==> src/rtl/crc_pkg.sv <==
// CRC-32 constants, checker state encoding and the reflected byte-serial CRC step
// shared by the receive checker and the transmit appender.
package crc_pkg;

  localparam logic [31:0] CRC32_POLY    = 32'h04C11DB7;
  localparam logic [31:0] CRC32_INIT    = 32'hFFFFFFFF;
  localparam logic [31:0] CRC32_RESIDUE = 32'hDEBB20E3;
  localparam int unsigned CRC_CNT_W     = 16;

  typedef enum logic [1:0] {IDLE, FILL, STREAM} state_t;

  // LSB-first update: the generator is bit-reversed so the register shifts right.
  function automatic logic [31:0] crc32_byte(input logic [31:0] crc,
                                             input logic [7:0]  data,
                                             input logic [31:0] poly = CRC32_POLY);
    logic [31:0] poly_rev;
    logic [31:0] c;
    for (int i = 0; i < 32; i++) poly_rev[i] = poly[31-i];
    c = crc ^ {24'h0, data};
    for (int k = 0; k < 8; k++) c = c[0] ? ((c >> 1) ^ poly_rev) : (c >> 1);
    return c;
  endfunction

endpackage

==> src/rtl/crc32_byte_update.sv <==
// Combinational one-byte CRC-32 update; latency 0, no flow control.
// Backpressure: none, pure function of its inputs.
module crc32_byte_update
  import crc_pkg::*;
#(
  parameter logic [31:0] POLY = CRC32_POLY
)(
  input  logic [31:0] i_crc,
  input  logic [7:0]  i_data,
  output logic [31:0] o_crc
);

  assign o_crc = crc32_byte(i_crc, i_data, POLY);

endmodule

==> src/rtl/crc_stream_check.sv <==
// Cut-through CRC-32 check-and-strip: payload out one cycle after byte j+4 in, verdict with last.
// No backpressure (stalls follow udp_rx_valid gaps); CRC_RX_STATS_EN adds frame/error counters.
module crc_stream_check
  import crc_pkg::*;
#(
  parameter logic [31:0] POLY    = CRC32_POLY,
  parameter logic [31:0] INIT    = CRC32_INIT,
  parameter logic [31:0] RESIDUE = CRC32_RESIDUE
`ifdef CRC_RX_STATS_EN
  ,
  parameter int unsigned CNT_W   = CRC_CNT_W
`endif
)(
  input  logic             clk,
  input  logic             rst,
  input  logic [7:0]       udp_rx,
  input  logic             udp_rx_valid,
  input  logic             udp_rx_first,
  input  logic             udp_rx_last,
  output logic [7:0]       to_udp,
  output logic             to_udp_valid,
  output logic             to_udp_first,
  output logic             to_udp_last,
  output logic             crc_check_rx,
  output logic             crc_valid_rx
`ifdef CRC_RX_STATS_EN
  ,
  output logic [CNT_W-1:0] frame_cnt,
  output logic [CNT_W-1:0] err_cnt
`endif
);

  state_t      r_state, w_state_nxt;
  logic [1:0]  r_fill, w_fill_nxt;
  logic        r_first_pend, w_first_pend_nxt;
  logic [7:0]  r_dly [4];
  logic [31:0] r_crc;
  logic [31:0] w_crc_in, w_crc_nxt;
  logic        w_load, w_shift;
  logic        w_out_vld, w_out_first, w_out_last;
  logic        w_check, w_pass, w_trunc;

  // A new first restarts the CRC from INIT regardless of what was open.
  assign w_crc_in = udp_rx_first ? INIT : r_crc;

  crc32_byte_update #(.POLY(POLY)) u_crc (
    .i_crc  (w_crc_in),
    .i_data (udp_rx),
    .o_crc  (w_crc_nxt)
  );

  always_comb begin
    w_state_nxt      = r_state;
    w_fill_nxt       = r_fill;
    w_first_pend_nxt = r_first_pend;
    w_load           = 1'b0;
    w_shift          = 1'b0;
    w_out_vld        = 1'b0;
    w_out_first      = 1'b0;
    w_out_last       = 1'b0;
    w_check          = 1'b0;
    w_pass           = 1'b0;
    w_trunc          = 1'b0;
    if (udp_rx_valid) begin
      if (udp_rx_first) begin
        w_trunc          = (r_state != IDLE);
        w_load           = 1'b1;
        w_first_pend_nxt = 1'b0;
        if (udp_rx_last) begin
          w_check     = 1'b1;
          w_state_nxt = IDLE;
        end else begin
          w_state_nxt = FILL;
          w_fill_nxt  = 2'd1;
        end
      end else begin
        case (r_state)
          FILL: begin
            w_shift = 1'b1;
            if (udp_rx_last) begin
              w_check     = 1'b1;
              w_state_nxt = IDLE;
            end else begin
              w_fill_nxt = r_fill + 2'd1;
              if (r_fill == 2'd3) begin
                w_state_nxt      = STREAM;
                w_first_pend_nxt = 1'b1;
              end
            end
          end
          STREAM: begin
            w_shift          = 1'b1;
            w_out_vld        = 1'b1;
            w_out_first      = r_first_pend;
            w_first_pend_nxt = 1'b0;
            if (udp_rx_last) begin
              w_out_last  = 1'b1;
              w_check     = 1'b1;
              w_pass      = (w_crc_nxt == RESIDUE);
              w_state_nxt = IDLE;
            end
          end
          default: ;
        endcase
      end
    end
  end

  always_ff @(posedge clk) begin
    if (rst) begin
      r_state      <= IDLE;
      r_fill       <= 2'd0;
      r_first_pend <= 1'b0;
      r_crc        <= 32'h0;
      for (int i = 0; i < 4; i++) r_dly[i] <= 8'h00;
      to_udp       <= 8'h00;
      to_udp_valid <= 1'b0;
      to_udp_first <= 1'b0;
      to_udp_last  <= 1'b0;
      crc_check_rx <= 1'b0;
      crc_valid_rx <= 1'b0;
    end else begin
      r_state      <= w_state_nxt;
      r_fill       <= w_fill_nxt;
      r_first_pend <= w_first_pend_nxt;
      if (w_load || w_shift) r_crc <= w_crc_nxt;
      if (w_load) begin
        r_dly[0] <= udp_rx;
        r_dly[1] <= 8'h00;
        r_dly[2] <= 8'h00;
        r_dly[3] <= 8'h00;
      end else if (w_shift) begin
        r_dly[0] <= udp_rx;
        r_dly[1] <= r_dly[0];
        r_dly[2] <= r_dly[1];
        r_dly[3] <= r_dly[2];
      end
      if (w_out_vld) to_udp <= r_dly[3];
      to_udp_valid <= w_out_vld;
      to_udp_first <= w_out_first;
      to_udp_last  <= w_out_last;
      crc_check_rx <= w_check;
      // Verdict is held until the next frame opens.
      if (w_check)     crc_valid_rx <= w_pass;
      else if (w_load) crc_valid_rx <= 1'b0;
    end
  end

`ifdef CRC_RX_STATS_EN
  // A first+last byte while a frame is open is both a truncation and a runt.
  always_ff @(posedge clk) begin
    if (rst) begin
      frame_cnt <= '0;
      err_cnt   <= '0;
    end else begin
      if (w_check) frame_cnt <= frame_cnt + CNT_W'(1);
      err_cnt <= err_cnt + CNT_W'({1'b0, w_check & ~w_pass} + {1'b0, w_trunc});
    end
  end
`endif

endmodule

==> config.mk <==
export PLATFORM = asap7
export DESIGN_NAME = crc_stream_check
export DESIGN_NICKNAME = d
export VERILOG_FILES = /design/src/rtl/crc_pkg.sv /design/src/rtl/crc32_byte_update.sv /design/src/rtl/crc_stream_check.sv
export SDC_FILE = /design/constraint.sdc
export NUM_CORES = 1
export LEC_CHECK = 0
export ABC_AREA = 1
export BUFFER_PORTS_ARGS = -buffer_cell BUFx2_ASAP7_75t_R
export CAP_MARGIN = 20
export CORE_UTILIZATION = 35
export CORNER = TC
export CTS_BUF_LIST = BUFx4_ASAP7_75t_R
export CTS_CLUSTER_DIAMETER = 5
export DETAILED_ROUTE_END_ITERATION = 12
export GPL_TIMING_DRIVEN = 0
export SYNTH_ARGS = -nofsm -noshare
export SYNTH_HDL_FRONTEND = slang
export SYNTH_SLANG_ARGS = --single-unit
==> constraint.sdc <==
# times in ps, capacitances in fF
create_clock -name clk -period 646 [get_ports clk]
set_input_delay 96.9 -clock clk [delete_from_list [all_inputs] [get_ports clk]]
set_output_delay 96.9 -clock clk [all_outputs]
set_load 3 [all_outputs]
==> results of run 1 <==
==> synthesized netlist by cell type, types with 4 or more instances <==
| cell | count |
|---|---|
| NAND2x2 | 7 |
| AND2x2 | 27 |
| XOR2x2 | 58 |
| INVx1 | 91 |
| AO32x1 | 39 |
| AO21x1 | 4 |
| OA21x2 | 16 |
| NOR2x1 | 30 |
| OA211x2 | 5 |
| OAI21x1 | 15 |
| NAND2x1 | 30 |
| AO22x1 | 8 |
| NAND3x1 | 9 |
| BUFx2 | 15 |
| DFFHQNx1 | 82 |
| OAI22x1 | 18 |
| AND3x1 | 5 |
==> stage by stage <==
stage | utilization (%) | power, mW | setup slack [ps] | instance area (µm²) | hold slack, ps
2_1_floorplan | - | 0.344 | 281 | 65.0 | 48.9
3_3_place_gp | 38.1 | 0.363 | 218 | 69.7 | 50.7
5_1_grt | 39.2 | 0.466 | 278 | 71.8 | 38.6
3_5_place_dp | 38.1 | 0.364 | 217 | 69.7 | 51.0
6_report | 39.2 | 0.451 | 289 | 71.8 | 43.3
4_1_cts | 39.2 | 0.454 | 291 | 71.8 | 40.2
==> worst max-delay path: cells and delay by family <==
kind                   cells  cell delay [ps]
AO/OA/AOI/OAI              3               92
AND/OR/NAND/NOR            1               28
buffers and inverters      7              185
==> metal layers <==
layer / share of wire [%] / global-route usage [%] / vias to the layer above / wire length [µm]
M1: - / - / 1638 / -
M4: 7.8 / 2.00 / 21 / 96
M7: 0 / 0 / - / 0
M3: 49 / 12.4 / 167 / 599
M2: 42 / 14.5 / 2246 / 510
M6: 0 / 0 / 0 / 0
M5: 1.6 / 1.32 / 0 / 20
==> area by class of cell <==
class	count	area [µm²]
Timing Repair Buffer	25	1.82
Inverter	92	4.08
Clock buffer	9	0.919
Tap cell	100	2.92
Multi-Input combinational cell	287	35.1
Clock inverter	7	1.14
Fill cell	868	111
Sequential cell	82	23.9
Buffer	21	1.91
==> registers in the layout, indices dropped and copies added (netlist names) <==
| name | flops |
|---|---|
| to_udp_last | 1 |
| to_udp | 8 |
| to_udp_first | 1 |
| r_state | 2 |
| r_fill | 2 |
| r_dly | 32 |
| r_crc | 32 |
| to_udp_valid | 1 |
| r_first_pend | 1 |
| crc_valid_rx | 1 |
| crc_check_rx | 1 |
==> power groups by stage <==
stage / logic [mW] / registers [mW] / clock network (mW)
2_1_floorplan: 0.160 / 0.184 / 0
3_3_place_gp: 0.178 / 0.185 / 0
3_5_place_dp: 0.179 / 0.185 / 0
4_1_cts: 0.180 / 0.178 / 0.0957
5_1_grt: 0.187 / 0.179 / 0.100
6_report: 0.179 / 0.178 / 0.0940
==> worst min path at each step <==
stage / from / to / slack, ps / cells after the start
6_report: rst / crc_valid_rx / 43 / 2
5_1_grt: rst / crc_valid_rx / 39 / 2
4_1_cts: rst / crc_valid_rx / 40 / 2
3_5_place_dp: r_crc[10] / r_crc[10] / 51 / 1
3_3_place_gp: r_crc[10] / r_crc[10] / 51 / 1
2_1_floorplan: r_crc[9] / r_crc[9] / 49 / 1
==> logic make-up (layout without fill, tap and decap cells) <==
| family | Yosys count | count (layout) | share of synthesized area [%] |
|---|---|---|---|
| buffers and inverters | 113 | 154 | 9.22 |
| xor gates and xnor gates | 63 | 63 | 15.6 |
| and+or+nand+nor | 116 | 116 | 18.5 |
| AOI/OAI and AO/OA | 108 | 108 | 19.8 |
| DFF | 82 | 82 | 36.8 |
==> flow_summary.json, run 1 <==
{
  "avgSynthCellArea_um2": 0.135,
  "critPathLaunch": "udp_rx_first",
  "min_path_type": "in -> reg",
  "num_antenna_cells": 0,
  "p_switching_mw": 0.160,
  "drc": 0,
  "cts_tree": "built",
  "drtIter0Drc": 107,
  "ir_drop_v": 0.00133,
  "nets": 531,
  "timing.rr.end": "crc_valid_rx",
  "crit_top_cell": "BUFx2",
  "crit_end": "r_crc[1]",
  "arrival_ps": 410,
  "mostFrequentLayoutCell": "INVx1",
  "die_area_um2": 244,
  "vias_per_cell": 6.54,
  "ff2ff_path_depth": 12,
  "synthCells": 482,
  "startpoint_type": "input pin",
  "slew_headroom_pct": 65.8,
  "end_kind": "flip-flop",
  "finalNonFillerCells": 623,
  "cts_resized": 0,
  "first_global_vias": 3781,
  "crit_path_max_incr_delay_ps": 37,
  "clockRootBuffer": "BUFx4",
  "layout_min_cycle_time_ps": 357,
  "cts_setup_buffers": 0,
  "cts.sinks": 82,
  "cp_cell_sequence": "BUFx2 > INVx5 > BUFx12f > BUFx6f > AND2x2 > OAI21x1 > AO21x1 > BUFx3 > INVx1 > BUFx2 > AO32x1",
  "cts_max_path_buffers": 2,
  "p_int_mw": 0.291,
  "switching_share_pct": 35.5,
  "overflow": 0,
  "detail_route.wl_per_cell_um": 1.97,
  "final.period_utilization_pct": 55.2,
  "die_y_um": 15.6,
  "rr_startpoint": "r_crc[0]",
  "maxCapViolCount": 0,
  "async_flop_share_pct": 0,
  "placed_cells": 607,
  "synth_area_leaders": "DFFHQNx1 (37%), XOR2x2 (14%), AO32x1 (7.0%)",
  "path_class": "in -> reg",
  "yosysWarnings": 1,
  "clk_pin_slew_ps": 29,
  "fin_worst_skew_ps": 4.43,
  "netlist.area_leader.share_pct": 36.8,
  "p_seq_share_pct": 39.4,
  "grt_max_degree": 17,
  "finalHoldViolations": 0,
  "die_w_um": 15.6,
  "cellPowerDensity_nw_per_um2": 6290,
  "ys_seq_area_share_pct": 36.8,
  "clockPowerShare_pct": 20.8,
  "layout-drive-gt1-share_pct": 34.8,
  "clock_latency_ps": 67,
  "mostFrequentLayoutCells": "INVx1 (91), DFFHQNx1 (82), XOR2x2 (58)",
  "worst_pin_slew_ps": 109,
  "setup_viol": 0,
  "fmax_mhz": 2800,
  "status": "complete, no violations",
  "grt_pass1_wl_mm": 1.91,
  "dr.pass1.iters": 4,
  "gp_routability_congestion": 0.566,
  "power_frac_comb_pct": 39.7,
  "io_pins": 26,
  "yosysTopAreaCell": "DFFHQNx1",
  "drt-total-wl_mm": 1.23,
  "critPathSlowestCell": "BUFx2",
  "leakage_nw": 57.1,
  "syn-cell-area_um2": 65.0,
  "crit_required_ps": 699,
  "fin_tns_setup_ps": 0,
  "rows": 50,
  "h-tree-depth": 3,
  "synth_cell_types": 28,
  "ys_seq_elements": 82,
  "rsz0062_at_grt": "false",
  "worstPathMaxFanout": 10,
  "vias": 4072,
  "syn-num-nets": 495,
  "dp_hpwl_um": 950,
  "ant_nets": 0,
  "slew_violations": 0,
  "grt_usage_pct": 6.23,
  "numCtsBuffers": 9,
  "core_um2": 183,
  "hold_buffers": 0,
  "syn_to_final_growth_pct": 10.5,
  "synth_flop_cell": "DFFHQNx1",
  "reg2reg_slack_ps": 289,
  "start_util_pct": 35.5,
  "port_buffers": 25
}
Power figures use the tool's default switching activity.
==> inputs of run 2 (changes only) <==
==> constraint.sdc (replaced) <==
# times in ps, capacitances in fF
create_clock -name clk -period 285 [get_ports clk]
set_input_delay 42.75 -clock clk [delete_from_list [all_inputs] [get_ports clk]]
set_output_delay 42.75 -clock clk [all_outputs]
set_load 3 [all_outputs]
==> run 2 against run 1 <==
Compared with the run above:
- the run now ends with negative setup slack unresolved
- sequential share of layout area decreased by 1.7 points
- power is 140% higher
- clock skew up 0.14 ps
- flip-flop and latch count unchanged
- sequential power up 130%
- cell area rose by 5.5%
- combinational power grew to 2.6 times the previous value
- hold slack got worse by 40 ps
- critical endpoint is now crc_valid_rx
- largest cell class unchanged
==> flow_summary.json, run 2 (same netlist as run 1, synthesis figures left out) <==
{
  "leakage_nw": 63.5,
  "worstPathMaxFanout": 5,
  "num_antenna_cells": 0,
  "power_frac_comb_pct": 43.0,
  "timing.rr.end": "crc_valid_rx",
  "finalNonFillerCells": 666,
  "clockRootBuffer": "BUFx4",
  "drt-total-wl_mm": 1.26,
  "grt_use_m4_pct": 2.14,
  "h-tree-depth": 3,
  "gp_routability_congestion": 0.564,
  "slew_violations": 0,
  "worst_pin_slew_ps": 65.8,
  "clk_pin_slew_ps": 27,
  "rsz0062_at_grt": "true",
  "placed_cells": 607,
  "hold_path_depth": 2,
  "end_kind": "flip-flop",
  "p_switching_mw": 0.369,
  "switching_share_pct": 34.4,
  "setup_viol": 7,
  "largestRegisters": "r_crc: 32 flops, r_dly: 32 flops, to_udp: 8 flops",
  "min_path_type": "in -> reg",
  "grt_usage_pct": 6.41,
  "maxCapViolCount": 0,
  "cts_tree": "built",
  "holdWs_ps": 3.38,
  "nets": 574,
  "mostFrequentLayoutCell": "INVx1",
  "cellPowerDensity_nw_per_um2": 14200,
  "drtIter0Drc": 65,
  "port_buffers": 25,
  "clockPowerShare_pct": 19.6,
  "grt_use_m2_pct": 15.2,
  "m3_usage_pct": 12.7,
  "violations": "negative setup slack",
  "crit_required_ps": 338,
  "ant_nets": 0,
  "p_int_mw": 0.704,
  "finalHoldViolations": 0,
  "vias_per_cell": 6.43,
  "status": "finished with violations",
  "rr_startpoint": "r_crc[0]",
  "start_util_pct": 35.5,
  "grt_max_degree": 16,
  "reg2reg_slack_ps": -51,
  "die_y_um": 15.6,
  "die_area_um2": 244,
  "slew_headroom_pct": 79.4,
  "startpoint_type": "flip-flop",
  "mostFrequentLayoutCells": "INVx1 (89), DFFHQNx1 (81), XOR2x2 (58)",
  "layout_min_cycle_time_ps": 336,
  "dr.pass1.iters": 2,
  "rows": 50,
  "fill_cells": 893,
  "die_w_um": 15.6,
  "fin_worst_skew_ps": 4.57,
  "grt_most_used_layer": "M2",
  "ir_drop_v": 0.00346,
  "numCtsBuffers": 9,
  "setup_ws_ps": -50.7,
  "vias": 4283,
  "final.period_utilization_pct": 118,
  "clock_latency_ps": 67,
  "layout-drive-gt1-share_pct": 40.6,
  "drc": 0,
  "syn_to_final_growth_pct": 16.5,
  "arrival_ps": 389,
  "cts_max_path_buffers": 2,
  "pre_cts_ws_ps": -88.9,
  "hold_path_end": "r_dly[0][6]",
  "grt_pass1_wl_mm": 1.97,
  "first_global_vias": 3966,
  "io_pins": 26,
  "fmax_mhz": 2980,
  "detail_route.wl_per_cell_um": 1.89,
  "core_um2": 183,
  "dp_hpwl_um": 956,
  "overflow": 0,
  "path_class": "reg -> reg",
  "p_seq_share_pct": 37.5,
  "cts.sinks": 82,
  "ff2ff_path_depth": 12,
  "hold_path_startpoint": "udp_rx[6]"
}
run 2: cell count changes in the layout (fill, tap and decap cells not counted), sizes merged:
cell and change:
BUF +44, CKINVDC -1
run 2: what timing repair did:
action,CTS,global route
setup buffers,21,14
endpoints found under the setup margin,26,34
pin swaps,14,18
hold buffers,8,0
gates resized for setup,4,5
endpoints found under the hold margin,8,0
run 2: worst max-delay path, cell delays in order (launching register included):
cell and delay (ps):
DFFHQNx1 73, INVx1 17, OAI21x1 19, NAND2x2 20
XOR2x2 50, XOR2x2 32, XOR2x2 36, NAND2x1 11
NOR2x1 12, NAND2x1 12, NOR2x1 14, NAND2x1 11
AOI21x1 12
run 2: per-layer routing:
layer	wire (µm)	vias to the layer above	part of all wire, %
M5	16	0	1.3
M4	86	19	6.8
M6	0	0	0
M1	-	1725	-
M2	544	2365	43
M7	0	-	0
M3	608	174	48
run 2: stage by stage:
| step | utilization, % | total power [mW] | area (µm²) | setup TNS (ps) |
|---|---|---|---|---|
| 6_report | 41.4 | 1.07 | 75.7 | -162 |
| 3_5_place_dp | 38.2 | 0.827 | 69.9 | -2902 |
| 5_1_grt | 41.4 | 1.10 | 75.7 | -240 |
| 3_3_place_gp | 38.2 | 0.824 | 69.9 | -2863 |
| 4_1_cts | 40.6 | 1.07 | 74.4 | -177 |
| 2_1_floorplan | - | 0.781 | 65.1 | -76.0 |
run 2: cell type report:
class	count	area, µm²	share of cell area (%)
clock buffers	10	1.02	1.35
flip-flops and latches	82	23.9	31.6
multi-input cells	287	35.2	46.5
repair buffers	68	5.61	7.41
inverters	92	4.11	5.43
well taps	100	2.92	3.85
plain buffers	21	2.11	2.79
clock inverters	6	0.831	1.10
run 2: worst max path at each step:
| stage | from | endpoint | slack, ps | cells after the start |
|---|---|---|---|---|
| 2_1_floorplan | r_crc[4] | crc_valid_rx | -40 | 12 |
| 3_3_place_gp | udp_rx_first | crc_valid_rx | -87 | 17 |
| 3_5_place_dp | udp_rx_first | crc_valid_rx | -89 | 17 |
| 4_1_cts | r_crc[0] | crc_valid_rx | -51 | 10 |
| 5_1_grt | r_crc[0] | crc_valid_rx | -59 | 10 |
| 6_report | r_crc[0] | crc_valid_rx | -51 | 12 |
run 2: power groups by stage:
stage / combinational (mW) / clock, mW / sequential, mW
after detailed placement: 0.408 / 0 / 0.419
after CTS: 0.452 / 0.213 / 0.402
after floorplan: 0.365 / 0 / 0.417
final: 0.461 / 0.210 / 0.402
after global routing: 0.479 / 0.223 / 0.403
after global placement: 0.406 / 0 / 0.418
==> inputs of run 3 (changes only) <==
--- a/config.mk
+++ b/config.mk
@@ -13,7 +13,6 @@
 export CTS_BUF_LIST = BUFx4_ASAP7_75t_R
 export CTS_CLUSTER_DIAMETER = 5
 export DETAILED_ROUTE_END_ITERATION = 12
-export GPL_TIMING_DRIVEN = 0
 export SYNTH_ARGS = -nofsm -noshare
 export SYNTH_HDL_FRONTEND = slang
 export SYNTH_SLANG_ARGS = --single-unit
==> run 3 against run 2 <==
Compared with the run above:
- register-to-register slack improved by 6 ps
- sequential power barely moved
- power up 6.1%
- non-clock buffer count rose by 29
- combinational power increased by 16%
- cell area rose by 3.9%
- wire length shrank 3.3%
- maximum frequency up 1.7%
- worst setup slack better by 5.8 ps
- clock skew rose by 0.30 ps
- critical path depth decreased by 1
- the run still ends with negative setup slack unresolved
- sequential share of layout area is 1.2 points lower
- highest routed layer unchanged
==> flow_summary.json, run 3 (same netlist as run 1, synthesis figures left out) <==
{
  "finalHoldViolations": 0,
  "crit_required_ps": 338,
  "cts_tree": "built",
  "rr_startpoint": "r_crc[0]",
  "port_buffers": 25,
  "dp_hpwl_um": 940,
  "leakage_nw": 67.4,
  "num_antenna_cells": 0,
  "clock_latency_ps": 67,
  "placed_cells": 667,
  "grt_pass1_wl_mm": 1.95,
  "end_kind": "flip-flop",
  "final.period_utilization_pct": 116,
  "path_class": "reg -> reg",
  "startpoint_type": "flip-flop",
  "drtIter0Drc": 122,
  "hold_path_startpoint": "rst",
  "mostFrequentLayoutCells": "INVx1 (89), DFFHQNx1 (82), BUFx3 (73)",
  "layout_min_cycle_time_ps": 330,
  "core_um2": 183,
  "io_pins": 26,
  "clk_pin_slew_ps": 28,
  "largestRegisters": "r_crc: 32 flops, r_dly: 32 flops, to_udp: 8 flops",
  "rows": 50,
  "power_mw": 1.14,
  "worstPathMaxFanout": 4,
  "detail_route.wl_per_cell_um": 1.75,
  "finish.utilization_pct": 43.0,
  "post-route-cell-area_um2": 78.7,
  "die_w_um": 15.6,
  "setup_ws_ps": -45.0,
  "nets": 603,
  "dr.pass1.iters": 4,
  "min_path_type": "in -> reg",
  "worst_pin_slew_ps": 84.4,
  "clockRootBuffer": "BUFx4",
  "grt_max_degree": 41,
  "start_util_pct": 35.5,
  "arrival_ps": 383,
  "rsz0062_at_grt": "true",
  "fin_worst_skew_ps": 4.87,
  "setup_viol": 7,
  "layout-drive-gt1-share_pct": 43.4,
  "critPathLaunch": "r_crc[0]",
  "h-tree-depth": 3,
  "ant_nets": 0,
  "status": "finished with violations",
  "fmax_mhz": 3030,
  "pre_cts_ws_ps": -65.7,
  "finalNonFillerCells": 695,
  "holdWs_ps": 6.68,
  "slew_headroom_pct": 73.6,
  "first_global_vias": 3998,
  "place_area_um2": 75.7,
  "fin_tns_setup_ps": -166,
  "die_y_um": 15.6,
  "mostFrequentLayoutCell": "INVx1",
  "ir_drop_v": 0.00326,
  "gp_routability_congestion": 0.561,
  "grt_usage_pct": 6.29,
  "violations": "negative setup slack",
  "drc": 0,
  "overflow": 0,
  "drt-total-wl_mm": 1.22,
  "syn_to_final_growth_pct": 21.1,
  "cts_max_path_buffers": 2,
  "numCtsBuffers": 9,
  "maxCapViolCount": 0,
  "cts.sinks": 82,
  "slew_violations": 0,
  "vias_per_cell": 6.19,
  "vias": 4304,
  "cellPowerDensity_nw_per_um2": 14500,
  "die_area_um2": 244
}
-- run 3: cell types whose count changed in the layout (fill, tap and decap cells not counted), moves of 4 or more --
cell    before  now
BUFx2       44   30
BUFx3       35   73
BUFx4f       4    0
BUFx6f       5   15
-- run 3: layout make-up --
| class | instances | area, µm² |
|---|---|---|
| Clock buffer | 9 | 0.919 |
| Clock inverter | 7 | 0.875 |
| Fill cell | 885 | 104 |
| Inverter | 92 | 4.11 |
| Multi-Input combinational cell | 287 | 35.2 |
| Sequential cell | 82 | 23.9 |
| Tap cell | 100 | 2.92 |
| Timing Repair Buffer | 118 | 10.8 |
-- run 3: timing repair --
action                     CTS  global route
resized for setup            1             2
hold buffers                 5             0
hold endpoints to repair     5             0
pin swaps                    6            16
setup buffers                6             4
setup endpoints to repair   12            15
-- run 3: worst max-delay path, stage by stage (launching register included) --
cell and delay [ps]:
DFFHQNx1 68, BUFx3 27, NAND2x1 10, XOR2x2 40
NOR2x1 16, OAI21x1 20, NAND2x2 17, XOR2x2 39
XNOR2x2 39, NOR3x1 16, NAND2x1 12, AOI21x1 12
-- run 3: path summary, 6_finish.rpt --
kind                   to  depth (start not counted)  slack [ps]
max reg2reg  crc_valid_rx                         11         -45
min          crc_valid_rx                          3           7
min reg2reg     r_crc[10]                          1          50
max          crc_valid_rx                         11         -45
-- run 3: per-layer routing --
layer	routed length [µm]	vias to the layer above	GRT usage, %
M1	-	1784	-
M2	523	2351	14.7
M3	596	148	12.5
M4	78	21	2.08
M5	16	0	1.29
M6	0	0	0
M7	0	-	0
-- run 3: report_power, final --
part	switching (mW)	total (mW)	internal (mW)	leakage, nW
Combinational	0.235	0.534	0.299	47.4
Clock	0.133	0.203	0.0704	1.86
Sequential	0.0161	0.401	0.385	18.2
